**src/rtl/lfsr_crc_core_if.sv**
```systemverilog
// rtl/lfsr_crc_core_if.sv - data/CRC bundle between a word source and lfsr_crc_core
//
// Purpose : groups the per-word input qualifier, the input word and the
//           continuously presented CRC into one connection.
// Signals : data_in       - input word, DATA_WIDTH bits
//           data_in_valid - qualifies data_in in the current cycle
//           crc_out       - current CRC, OUTPUT_WIDTH bits
// Modports: master - word source (drives data, observes CRC)
//           slave  - CRC core (consumes data, drives CRC)

interface lfsr_crc_core_if #(
    parameter int DATA_WIDTH   = 64,
    parameter int OUTPUT_WIDTH = 32
);
    logic [DATA_WIDTH-1:0]   data_in;
    logic                    data_in_valid;
    logic [OUTPUT_WIDTH-1:0] crc_out;

    modport master (
        output data_in,
        output data_in_valid,
        input  crc_out
    );

    modport slave (
        input  data_in,
        input  data_in_valid,
        output crc_out
    );
endinterface

```
**src/rtl/lfsr_crc_core.sv**
```systemverilog
// rtl/lfsr_crc_core.sv - single-cycle multi-bit LFSR/CRC generator
//
// Purpose : advances an LFSR_WIDTH-bit LFSR state by DATA_WIDTH shift steps
//           per valid input word and presents the (optionally reflected and
//           inverted) state as a CRC. Galois or Fibonacci feedback; next-state
//           logic built either as an explicit bit loop or as per-bit constant
//           XOR masks over {state, data}.
// Ports   : clk - rising-edge clock
//           rst - asynchronous active-high reset, loads LFSR_INIT
//           bus - slave side of lfsr_crc_core_if (data_in, data_in_valid,
//                 crc_out); crc_out is driven only from the state register

module lfsr_crc_core #(
    parameter int                     LFSR_WIDTH   = 32,
    parameter logic [LFSR_WIDTH-1:0]  LFSR_POLY    = LFSR_WIDTH'(32'h04c11db7),
    parameter logic [LFSR_WIDTH-1:0]  LFSR_INIT    = '1,
    parameter string                  LFSR_CONFIG  = "GALOIS",
    parameter bit                     REVERSE      = 1'b1,
    parameter bit                     INVERT       = 1'b1,
    parameter int                     DATA_WIDTH   = 64,
    parameter int                     OUTPUT_WIDTH = LFSR_WIDTH,
    parameter string                  STYLE        = "AUTO"
) (
    input  logic               clk,
    input  logic               rst,
    lfsr_crc_core_if.slave     bus
);

    localparam bit IS_FIB   = (LFSR_CONFIG == "FIBONACCI");
    localparam bit USE_LOOP = (STYLE == "LOOP");
    // Mask vectors index the concatenation {state, data}: state bits occupy
    // [TW-1:DATA_WIDTH], data bits occupy [DATA_WIDTH-1:0].
    localparam int TW = LFSR_WIDTH + DATA_WIDTH;

    typedef logic [LFSR_WIDTH-1:0][TW-1:0] mask_arr_t;

    // Index of the data bit consumed at shift step k.
    function automatic int data_index(input int k);
        return REVERSE ? k : (DATA_WIDTH - 1 - k);
    endfunction

    // Runs the LFSR symbolically: each state bit is tracked as the set of
    // {state, data} inputs it is the XOR of. Because every step is linear,
    // the final sets are exactly the per-bit reduction masks.
    function automatic mask_arr_t build_masks();
        mask_arr_t        m;
        logic [TW-1:0]    fb;
        logic [TW-1:0]    dm;
        for (int i = 0; i < LFSR_WIDTH; i++) begin
            m[i] = '0;
            m[i][DATA_WIDTH + i] = 1'b1;
        end
        for (int k = 0; k < DATA_WIDTH; k++) begin
            dm = '0;
            dm[data_index(k)] = 1'b1;
            fb = dm ^ m[LFSR_WIDTH-1];
            if (IS_FIB) begin
                for (int i = 1; i < LFSR_WIDTH; i++) begin
                    if (LFSR_POLY[i]) begin
                        fb = fb ^ m[i-1];
                    end
                end
                for (int i = LFSR_WIDTH - 1; i > 0; i--) begin
                    m[i] = m[i-1];
                end
                m[0] = fb;
            end else begin
                for (int i = LFSR_WIDTH - 1; i > 0; i--) begin
                    m[i] = m[i-1] ^ (LFSR_POLY[i] ? fb : '0);
                end
                m[0] = LFSR_POLY[0] ? fb : '0;
            end
        end
        return m;
    endfunction

    logic [LFSR_WIDTH-1:0] state_q;
    logic [LFSR_WIDTH-1:0] state_d;
    logic [LFSR_WIDTH-1:0] next_state;

    generate
        if (USE_LOOP) begin : g_loop
            always_comb begin
                logic [LFSR_WIDTH-1:0] s;
                logic                  fb;
                s = state_q;
                for (int k = 0; k < DATA_WIDTH; k++) begin
                    fb = s[LFSR_WIDTH-1] ^ bus.data_in[data_index(k)];
                    if (IS_FIB) begin
                        for (int i = 1; i < LFSR_WIDTH; i++) begin
                            if (LFSR_POLY[i]) begin
                                fb = fb ^ s[i-1];
                            end
                        end
                        s = {s[LFSR_WIDTH-2:0], fb};
                    end else begin
                        s = {s[LFSR_WIDTH-2:0], 1'b0} ^ (fb ? LFSR_POLY : '0);
                    end
                end
                next_state = s;
            end
        end else begin : g_reduction
            localparam mask_arr_t MASKS = build_masks();
            logic [TW-1:0] taps;
            assign taps = {state_q, bus.data_in};
            for (genvar i = 0; i < LFSR_WIDTH; i++) begin : g_bit
                assign next_state[i] = ^(taps & MASKS[i]);
            end
        end
    endgenerate

    assign state_d = bus.data_in_valid ? next_state : state_q;

    always_ff @(posedge clk or posedge rst) begin
        if (rst) begin
            state_q <= LFSR_INIT;
        end else begin
            state_q <= state_d;
        end
    end

    // Output post-processing: reflection then complement, low bits kept.
    logic [LFSR_WIDTH-1:0] crc_full;

    always_comb begin
        crc_full = state_q;
        if (REVERSE) begin
            for (int i = 0; i < LFSR_WIDTH; i++) begin
                crc_full[i] = state_q[LFSR_WIDTH-1-i];
            end
        end
        if (INVERT) begin
            crc_full = ~crc_full;
        end
    end

    assign bus.crc_out = crc_full[OUTPUT_WIDTH-1:0];

endmodule

```
**src/flat_wrapper.sv**
```systemverilog
// flat-port wrapper written by rule: the top's interface ports become plain ports
module lfsr_crc_core_flat 
#(
    parameter int                     LFSR_WIDTH   = 32,
    parameter logic [LFSR_WIDTH-1:0]  LFSR_POLY    = LFSR_WIDTH'(32'h04c11db7),
    parameter logic [LFSR_WIDTH-1:0]  LFSR_INIT    = '1,
    parameter string                  LFSR_CONFIG  = "      ",
    parameter bit                     REVERSE      = 1'b1,
    parameter bit                     INVERT       = 1'b1,
    parameter int                     DATA_WIDTH   = 64,
    parameter int                     OUTPUT_WIDTH = LFSR_WIDTH,
    parameter string                  STYLE        = "    "
)
  (clk, rst, bus_data_in, bus_data_in_valid, bus_crc_out);
  lfsr_crc_core_if #(.DATA_WIDTH(DATA_WIDTH), .OUTPUT_WIDTH(OUTPUT_WIDTH)) bus_i ();
  input  logic clk;
  input  logic rst;
  input wire logic [$bits(bus_i.data_in)-1:0] bus_data_in;
  input wire logic [$bits(bus_i.data_in_valid)-1:0] bus_data_in_valid;
  output wire logic [$bits(bus_i.crc_out)-1:0] bus_crc_out;
  assign bus_i.data_in = bus_data_in;
  assign bus_i.data_in_valid = bus_data_in_valid;
  assign bus_crc_out = bus_i.crc_out;
  lfsr_crc_core #(.LFSR_WIDTH(LFSR_WIDTH), .LFSR_POLY(LFSR_POLY), .LFSR_INIT(LFSR_INIT), .LFSR_CONFIG(LFSR_CONFIG), .REVERSE(REVERSE), .INVERT(INVERT), .DATA_WIDTH(DATA_WIDTH), .OUTPUT_WIDTH(OUTPUT_WIDTH), .STYLE(STYLE)) u_core (.clk(clk), .rst(rst), .bus(bus_i));
endmodule
```
**config.mk**
```make
export PLATFORM = ihp-sg13g2
export DESIGN_NAME = lfsr_crc_core_flat
export DESIGN_NICKNAME = d
export VERILOG_FILES = /design/src/rtl/lfsr_crc_core_if.sv /design/src/rtl/lfsr_crc_core.sv /design/src/flat_wrapper.sv
export SDC_FILE = /design/constraint.sdc
export NUM_CORES = 1
export LEC_CHECK = 0
export ABC_AREA = 1
export BUFFER_PORTS_ARGS = -buffer_cell sg13g2_buf_2
export CAP_MARGIN = 20
export CORE_AREA = 20 20 232 235
export DETAILED_ROUTE_END_ITERATION = 7
export DIE_AREA = 0 0 252 255
export GPL_TIMING_DRIVEN = 0
export HOLD_SLACK_MARGIN = 0.12
export PLACE_DENSITY = 0.69
export SLEW_MARGIN = 20
export SYNTH_ARGS = -nofsm -noshare
export SYNTH_HDL_FRONTEND = slang
export SYNTH_SLANG_ARGS = --single-unit
export TNS_END_PERCENT = 1
```
**constraint.sdc**
```tcl
create_clock -name clk -period 1.8 [get_ports clk]
set_input_delay 0 -clock clk [delete_from_list [all_inputs] [get_ports clk]]
set_output_delay 0 -clock clk [all_outputs]
set_load 0.1 [all_outputs]
```
**ihp-sg13g2_excerpts/config.mk**
```make
# From ihp-sg13g2/config.mk (excerpt)
# A value set with ?= is a default, which the design's own settings replace.
export DONT_USE_CELLS += \
sg13g2_lgcp_1 \
sg13g2_sighold \
sg13g2_slgcp_1 \
sg13g2_dfrbp_2
export IO_PLACER_V ?= Metal2
export IO_PLACER_H ?= Metal3
export CORE_MARGIN ?= 17.5
export PLACE_DENSITY ?= 0.65
export MIN_ROUTING_LAYER    ?= Metal2
export MAX_ROUTING_LAYER    ?= Metal5
```
**ihp-sg13g2_excerpts/tech.lef**
```lef
# From ihp-sg13g2/lef/sg13g2_tech.lef (excerpt)
LAYER Metal2
  TYPE ROUTING ;
  DIRECTION VERTICAL ;
  PITCH 0.48 ;
  WIDTH 0.20 ;
END Metal2
LAYER Metal3
  TYPE ROUTING ;
  DIRECTION HORIZONTAL ;
  PITCH 0.42 ;
  WIDTH 0.20 ;
END Metal3
LAYER Metal4
  TYPE ROUTING ;
  DIRECTION VERTICAL ;
  PITCH 0.48 ;
  WIDTH 0.20 ;
END Metal4
LAYER Metal5
  TYPE ROUTING ;
  DIRECTION HORIZONTAL ;
  PITCH 0.42 ;
  WIDTH 0.20 ;
END Metal5
# From ihp-sg13g2/lef/sg13g2_stdcell.lef (excerpt)
SITE CoreSite
  CLASS CORE ;
  SIZE 0.48 BY 3.78 ;
END CoreSite
```
**ihp-sg13g2_excerpts/setRC.tcl**
```tcl
# From ihp-sg13g2/setRC.tcl (excerpt)
# Resistance in kohm and capacitance in pF, per um of wire. Final timing uses extracted values instead.
set_layer_rc -layer Metal2 -resistance 2.53519E-03 -capacitance 1.69121E-04
set_layer_rc -layer Metal3 -resistance 1.54329E-03 -capacitance 1.82832E-04
set_layer_rc -layer Metal4 -resistance 6.31424E-04 -capacitance 1.66454E-04
set_layer_rc -layer Metal5 -resistance 6.84051E-04 -capacitance 8.57431E-05
set_wire_rc -signal -resistance 2.07259E-03 -capacitance 1.73072E-04
set_wire_rc -clock -resistance 2.48603E-03 -capacitance 1.44812E-04
```
**ihp-sg13g2_excerpts/cells.lib**
```liberty
/* Excerpt of the cell library that the flow read, with its values unchanged. It holds, for a
   selection of cell families, the type with the most instances after synthesis. It also covers part
   of the worst setup path after synthesis. Some of that path's arcs have their delay table, in
   full. Of an arc's conditions, only those that set its delay on the path are kept. Further tables
   are examples, with their first few index points only. Everything else is left out. */
/* ihp-sg13g2/lib/sg13g2_stdcell_typ_1p20V_25C.lib */
library (sg13g2_stdcell_typ_1p20V_25C) {
  delay_model : table_lookup;
  capacitive_load_unit (1,pf);
  leakage_power_unit : "1pW";
  time_unit : "1ns";
  voltage_unit : "1V";
  nom_temperature : 25;
  nom_voltage : 1.2;
  operating_conditions (sg13g2_stdcell_typ_1p20V_25C) {
    process : 1;
    temperature : 25;
    voltage : 1.2;
  }
  power_lut_template (POWER_7x7ds1) {
    variable_1 : input_transition_time;
    variable_2 : total_output_net_capacitance;
  }
  lu_table_template (TIMING_DELAY_7x7ds1) {
    variable_1 : input_net_transition;
    variable_2 : total_output_net_capacitance;
  }
  cell (sg13g2_buf_4) {
    area : 14.5152;
    pin (X) {
      direction : "output";
      function : "A";
      max_capacitance : 1.2;
      timing () {
        related_pin : "A";
        timing_sense : positive_unate;
        timing_type : combinational;
        cell_rise (TIMING_DELAY_7x7ds1) {
          index_1 ("0.0186, 0.0966, 0.174, 0.3294, 0.6408, 1.263, 2.5074");
          index_2 ("0.001, 0.0936, 0.156, 0.2592, 0.432, 0.72, 1.2");
          values ( \
            "0.0708627, 0.146472, 0.190494, 0.262318, 0.382614, 0.582578, 0.915767", \
            "0.112562, 0.189354, 0.233147, 0.305124, 0.425221, 0.625319, 0.958699", \
            "0.142069, 0.221334, 0.264958, 0.336668, 0.456993, 0.657009, 0.989728", \
            "0.186016, 0.270647, 0.313167, 0.384914, 0.504516, 0.704125, 1.03711", \
            "0.250398, 0.343617, 0.387176, 0.458528, 0.576566, 0.774763, 1.10751", \
            "0.343592, 0.452729, 0.497676, 0.567669, 0.685707, 0.882699, 1.21466", \
            "0.476174, 0.609273, 0.659483, 0.731131, 0.84833, 1.04444, 1.3752" \
          );
        }
      }
    }
    pin (A) {
      direction : "input";
      capacitance : 0.00370215;
    }
  }
  cell (sg13g2_inv_1) {
    area : 5.4432;
    cell_leakage_power : 63.0032;
    pin (Y) {
      direction : "output";
      function : "!(A)";
      max_capacitance : 0.3;
    }
    pin (A) {
      direction : "input";
      capacitance : 0.00286745;
    }
  }
  cell (sg13g2_nand2_1) {
    area : 7.2576;
    cell_leakage_power : 81.2456;
    pin (Y) {
      direction : "output";
      function : "!(A*B)";
      max_capacitance : 0.3;
    }
    pin (A) {
      direction : "input";
      capacitance : 0.00288593;
    }
    pin (B) {
      direction : "input";
      capacitance : 0.00297812;
    }
  }
  cell (sg13g2_xnor2_1) {
    area : 14.5152;
    cell_leakage_power : 194.767;
    pin (Y) {
      direction : "output";
      function : "!(A^B)";
      max_capacitance : 0.3;
      timing () {
        related_pin : "B";
        timing_sense : positive_unate;
        timing_type : combinational;
        when : "A";
        cell_rise (TIMING_DELAY_7x7ds1) {
          index_1 ("0.0186, 0.0966, 0.174, 0.3294, 0.6408, 1.263, 2.5074");
          index_2 ("0.001, 0.0234, 0.039, 0.0648, 0.108, 0.18, 0.3");
          values ( \
            "0.0680719, 0.134896, 0.177704, 0.248856, 0.36832, 0.567506, 0.899342", \
            "0.100331, 0.168662, 0.211868, 0.283028, 0.402285, 0.601294, 0.933372", \
            "0.121679, 0.190904, 0.234317, 0.305513, 0.424818, 0.623668, 0.955764", \
            "0.151833, 0.223555, 0.266759, 0.337825, 0.457747, 0.656362, 0.988317", \
            "0.193827, 0.272249, 0.315637, 0.386263, 0.505466, 0.704191, 1.03646", \
            "0.248798, 0.339586, 0.384086, 0.45566, 0.573466, 0.77121, 1.1025", \
            "0.320612, 0.432492, 0.480335, 0.552726, 0.672576, 0.87284, 1.20327" \
          );
        }
      }
      internal_power () {
        related_pin : "B";
        rise_power (POWER_7x7ds1) {
          index_1 ("0.0186, 0.0966");
          index_2 ("0.001, 0.0234, 0.039");
          values ( \
            "0.00795466, 0.0079216, 0.00774113", \
            "0.00761747, 0.00777512, 0.00773681" \
          );
        }
      }
    }
    pin (A) {
      direction : "input";
      capacitance : 0.00562179;
    }
    pin (B) {
      direction : "input";
      capacitance : 0.00508831;
    }
  }
}
```
# Word level (Yosys, flattened, before mapping)
# Cells that the tools add are included.
# totals
register_bits,32
input_bits,67
output_inout_bits,32
wordCells,34
# op_classes
n_bitwise,1
reduce_logical,32
# ops
operator,n
parity 96 bit,32
inverter 32 bit,1

# Logic depth before layout (Yosys ltp)
# depth
ltp_word,1
mapped_depth,17
mapped_depth_nobuf,16

# Worst setup path before layout
# No wires, ideal clock.
# synth_timing
kind,register -> register
from,register u_core.state_q[20]
to,register u_core.state_q[9]
setup_time_ps,120
arrival_time_ps,1612
required_time_ps,1680
setup_slack_ps,68
stages_incl_launch_ff,15
synth_period_minus_slack_ps,1732
path_cell_list,dfrbpq_1 -> buf_4 -> xnor2_1 -> buf_4 -> xnor2_1 -> xnor2_1 -> nand2_1 -> nand2_1 -> nand2b_1 -> nand2_1 -> nand2b_1 -> nand2_1 -> nand2_1 -> nand3_1 -> nand2_1
# synth_via
elab_chain_len,1
# synth_rtl
item,line,text
start: declaration,lfsr_crc_core.sv:77,logic [LFSR_WIDTH-1:0] state_q;
start signal: assignment,lfsr_crc_core.sv:118,state_q <= state_d;
parity 96 bit,lfsr_crc_core.sv:107,assign next_state[i] = ^(taps & MASKS[i]);
# No other way between the ends.
# A chain may end at the register's enable or synchronous reset.

# Worst setup path after layout
# layout_timing
from,register u_core.state_q[18]
to,register u_core.state_q[19]
# The elaborated chain is that of the path after synthesis.

# Cells and area after synthesis, for the excerpt's cell types
# synth_cells_by_type
cell,n,total_area_um2
xnor2_1,686,9957.4
nand2_1,376,2728.9
inv_1,83,451.8
buf_4,23,333.8
types not in the excerpt (13),472,6442.9
total,1640,19914.9

# Cell delays on the worst setup path before layout
# No wires, ideal clock.
# synth_launch
kind,register -> register
launch_clock_arrival_ns,0.0000
# synth_arcs
cell,pins,edge_in_out,input_slew_ns,fanout,output_load_pF,cell_delay_ns,t_out_ns
dfrbpq_1,CLK -> Q,rise -> rise,0.0000,2,0.1039,0.4358,0.4358
buf_4,A -> X,rise -> rise,0.4256,6,0.0287,0.2320,0.6678
xnor2_1,A -> Y,rise -> rise,0.0619,1,0.0039,0.0989,0.7666
buf_4,A -> X,rise -> rise,0.0690,7,0.0370,0.1275,0.8941
xnor2_1,A -> Y,rise -> rise,0.0548,3,0.0161,0.1579,1.0520
xnor2_1,B -> Y,rise -> rise,0.1649,1,0.0029,0.1251,1.1771
nand2_1,A -> Y,rise -> fall,0.0791,2,0.0058,0.0709,1.2480
nand2_1,B -> Y,fall -> rise,0.0552,1,0.0031,0.0454,1.2935
nand2b_1,B -> Y,rise -> fall,0.0336,2,0.0057,0.0626,1.3561
nand2_1,A -> Y,fall -> rise,0.0489,1,0.0031,0.0378,1.3939
nand2b_1,B -> Y,rise -> fall,0.0378,2,0.0057,0.0640,1.4579
nand2_1,A -> Y,fall -> rise,0.0490,1,0.0029,0.0371,1.4951
nand2_1,A -> Y,rise -> fall,0.0369,1,0.0028,0.0436,1.5387
nand3_1,A -> Y,fall -> rise,0.0324,1,0.0029,0.0356,1.5742
nand2_1,A -> Y,rise -> fall,0.0391,1,0.0014,0.0380,1.6123
# synth_capture
arrival_time_ns,1.6123
required_time_ns,1.6804
setup_slack_ns,0.0681

==> results by group <==
Final layout
  – Area delta synth->final: 4.88%
  – Flip-flop count of the largest register after layout: 32
  – Reg with most FFs: u_core.state_q
  – Top flop regs: u_core.state_q: 32 flops
  – Share of cells above drive strength 1: 0.117
  – Final #Nets: 1794
  – Number of diodes: 0

Clock network
  – H-tree levels: 3
  – CTS tree: done
  – Reg clk slew, reported paths: 0.03 ns
  – Later-pin clock latency in the skew report: 0.17 ns
  – Clock buffer depth: 2
  – Clock sink count: 32
  – Clock Tree Root: buf_8
  – Inserted Clock Buffers: 9

Routing
  – Initial DRC count: 634
  – WL final: 51.3 mm
  – DR DRC count: 0
  – Routed vias/inst: approximately 5.9
  – DRT Pass-1 Iters: 4
  – Post-DR wirelength/cell: 29.7 um
  – DR vias: 10100
  – Post-route ant nets: 0

Worst setup path
  – Critical Path Fanout Max: 8
  – Arr. time, crit path: 1.77 ns
  – Setup Crit Path Kind: flop to flop
  – Critical Path Start Type: flop
  – CP endpoint kind: flop
  – Critical path required time: between 1.5 and 2 ns

Yosys
  – Synth top area cells: xnor2_1 (50%), nand2_1 (14%), xor2_1 (8.0%), dfrbpq_1 (7.9%), nand3_1 (5.4%)
  – Post-synthesis net count: 1707
  – Synth Flop Type: dfrbpq_1
  – Synth warnings: 1
  – Most common cell in the netlist: xnor2_1
  – Syn_area_per_cell: between 10 and 15 um2
  – Cell count after synthesis: between 1500 and 2000
  – Synth top area share: 0.500
  – Post-synthesis sequential area ratio: 0.0787
  – Post-synth top area cell: xnor2_1
  – Synth cell types: 17
  – Synthesized cell area: 0.0199 mm2
  – Most frequent cells after synthesis: xnor2_1 (686), nand2_1 (376), nand3_1 (118)
  – Yosys reg bits: 32

STA
  – Final worst path period share: 0.964
  – Max-fanout violation count: 0
  – F_max: slightly below 600 MHz
  – Final Hold Fails: 0
  – Clk_skew: approximately 0.0035 ns
  – RSZ-0062 raised after global routing: true
  – Worst slew pin tran: 0.370 ns
  – Tmin final: 1.74 ns
  – Final-report max-slew violation count: 0
  – Slew HR: 0.852
  – Final hold slack: between 0.2 and 0.3 ns
  – Final setup fails: 0

Die
  – I/O pin cnt: 99
  – Die width: 252 um
  – Die Ht: 255 um
  – Die Area: approximately 0.064 mm2
  – Row cnt: 56
  – Initial Util: 0.444
  – Core ar.: 0.0448 mm2
  – Tapcells: 0

Flow run
  – Max-cap violation count: 0

GRT
  – First-pass GRT wire length: 73.5 mm
  – Initial antenna violation count: 0
  – Vias in the first global route: 9825
  – GRT Total Usage: 0.103
  – Largest net degree at the start of global routing: 9
  – Grt ovf: 0

Placement
  – Final GP Congestion: 0.543
  – DP HPWL: 44.7 mm
  – I/O Buffers: 35

Worst hold path
  – Hold Crit Class: input port to async pin

Status
  – Status: completed
[layout make-up]
cell class | count | area, um2
Fill cell | 2808 | 23900
Multi-Input combinational cell | 1393 | 16400
Buffer | 127 | 1580
Sequential cell | 32 | 1570
Timing Repair Buffer | 79 | 704
Inverter | 85 | 466
Clock buffer | 9 | 212
[routing by layer]
metal | wire length, um | GRT usage
Metal2 | 24700 | 0.253
Metal5 | 68 | 0
Metal4 | 3200 | 0.00320
Metal3 | 23300 | 0.167
[path summary, 6_finish.rpt]
path | from | end | slack, ns | depth (start not counted)
worst min register to register | u_core.state_q[4] | u_core.state_q[4] | 0.35 | 2
worst max-delay path | u_core.state_q[18] | u_core.state_q[19] | 0.06 | 10
worst min-delay path | rst | u_core.state_q[27] | 0.26 | 3
worst max register to register | u_core.state_q[18] | u_core.state_q[19] | 0.06 | 10
min in group clk | u_core.state_q[4] | u_core.state_q[4] | 0.35 | 2
max in group asynchronous | rst | u_core.state_q[8] | 0.98 | 5
[logic make-up (layout without fill, tap and decap cells)]
family	count (synthesis)	in the layout	synth area share
and+or+nand+nor	586	586	0.235
buffers and inverters	215	300	0.101
DFF	32	32	0.0787
AOI/OAI and AO/OA	11	11	0.00501
xor gates and xnor gates	796	796	0.580
[cell usage in the layout (no fill, tap or decap), drive strengths merged, types with 11 or more instances in the layout]
cell | Yosys | layout
a21oi | 11 | 11
xor2 | 110 | 110
nand3 | 118 | 118
nand2 | 396 | 396
dfrbpq | 32 | 32
xnor2 | 686 | 686
inv | 85 | 85
nand2b | 59 | 59
nor2 | 11 | 11
buf | 130 | 214
[critical path: stages (launching register included)]
cell	delay, ns
dfrbpq_1	0.19
buf_8	0.10
xnor2_1	0.11
buf_8	0.12
xnor2_1	0.19
nand2_2	0.10
nand2_1	0.08
xnor2_1	0.16
xnor2_1	0.21
xnor2_1	0.21
a21oi_1	0.12
[through the flow]
stage | util | worst slack, ns | TNS, ns | cell area [um2] | instances
floorplan | - | 0.0681 | 0 | 19900 | 1640
global placement | 0.452 | 0.0338 | 0 | 20200 | 1675
detailed placement | 0.454 | -0.186 | -0.541 | 20300 | 1688
CTS | 0.460 | -0.00146 | -0.00146 | 20600 | 1701
global route | 0.466 | -0.0642 | -0.235 | 20900 | 1725
finish | 0.466 | 0.0640 | 0 | 20900 | 1725
[timing repair]
item                                    CTS  global route
hold buffers                              1             0
pin swaps                                 4            45
setup buffers                             3            27
endpoints found under the setup margin    7            16
resized for setup                         2            20
hold endpoints to repair                  1             0
Power is left out: the tool's default activity adds up to more than one toggle a clock period on the data nets, which glitch-free logic cannot reach.
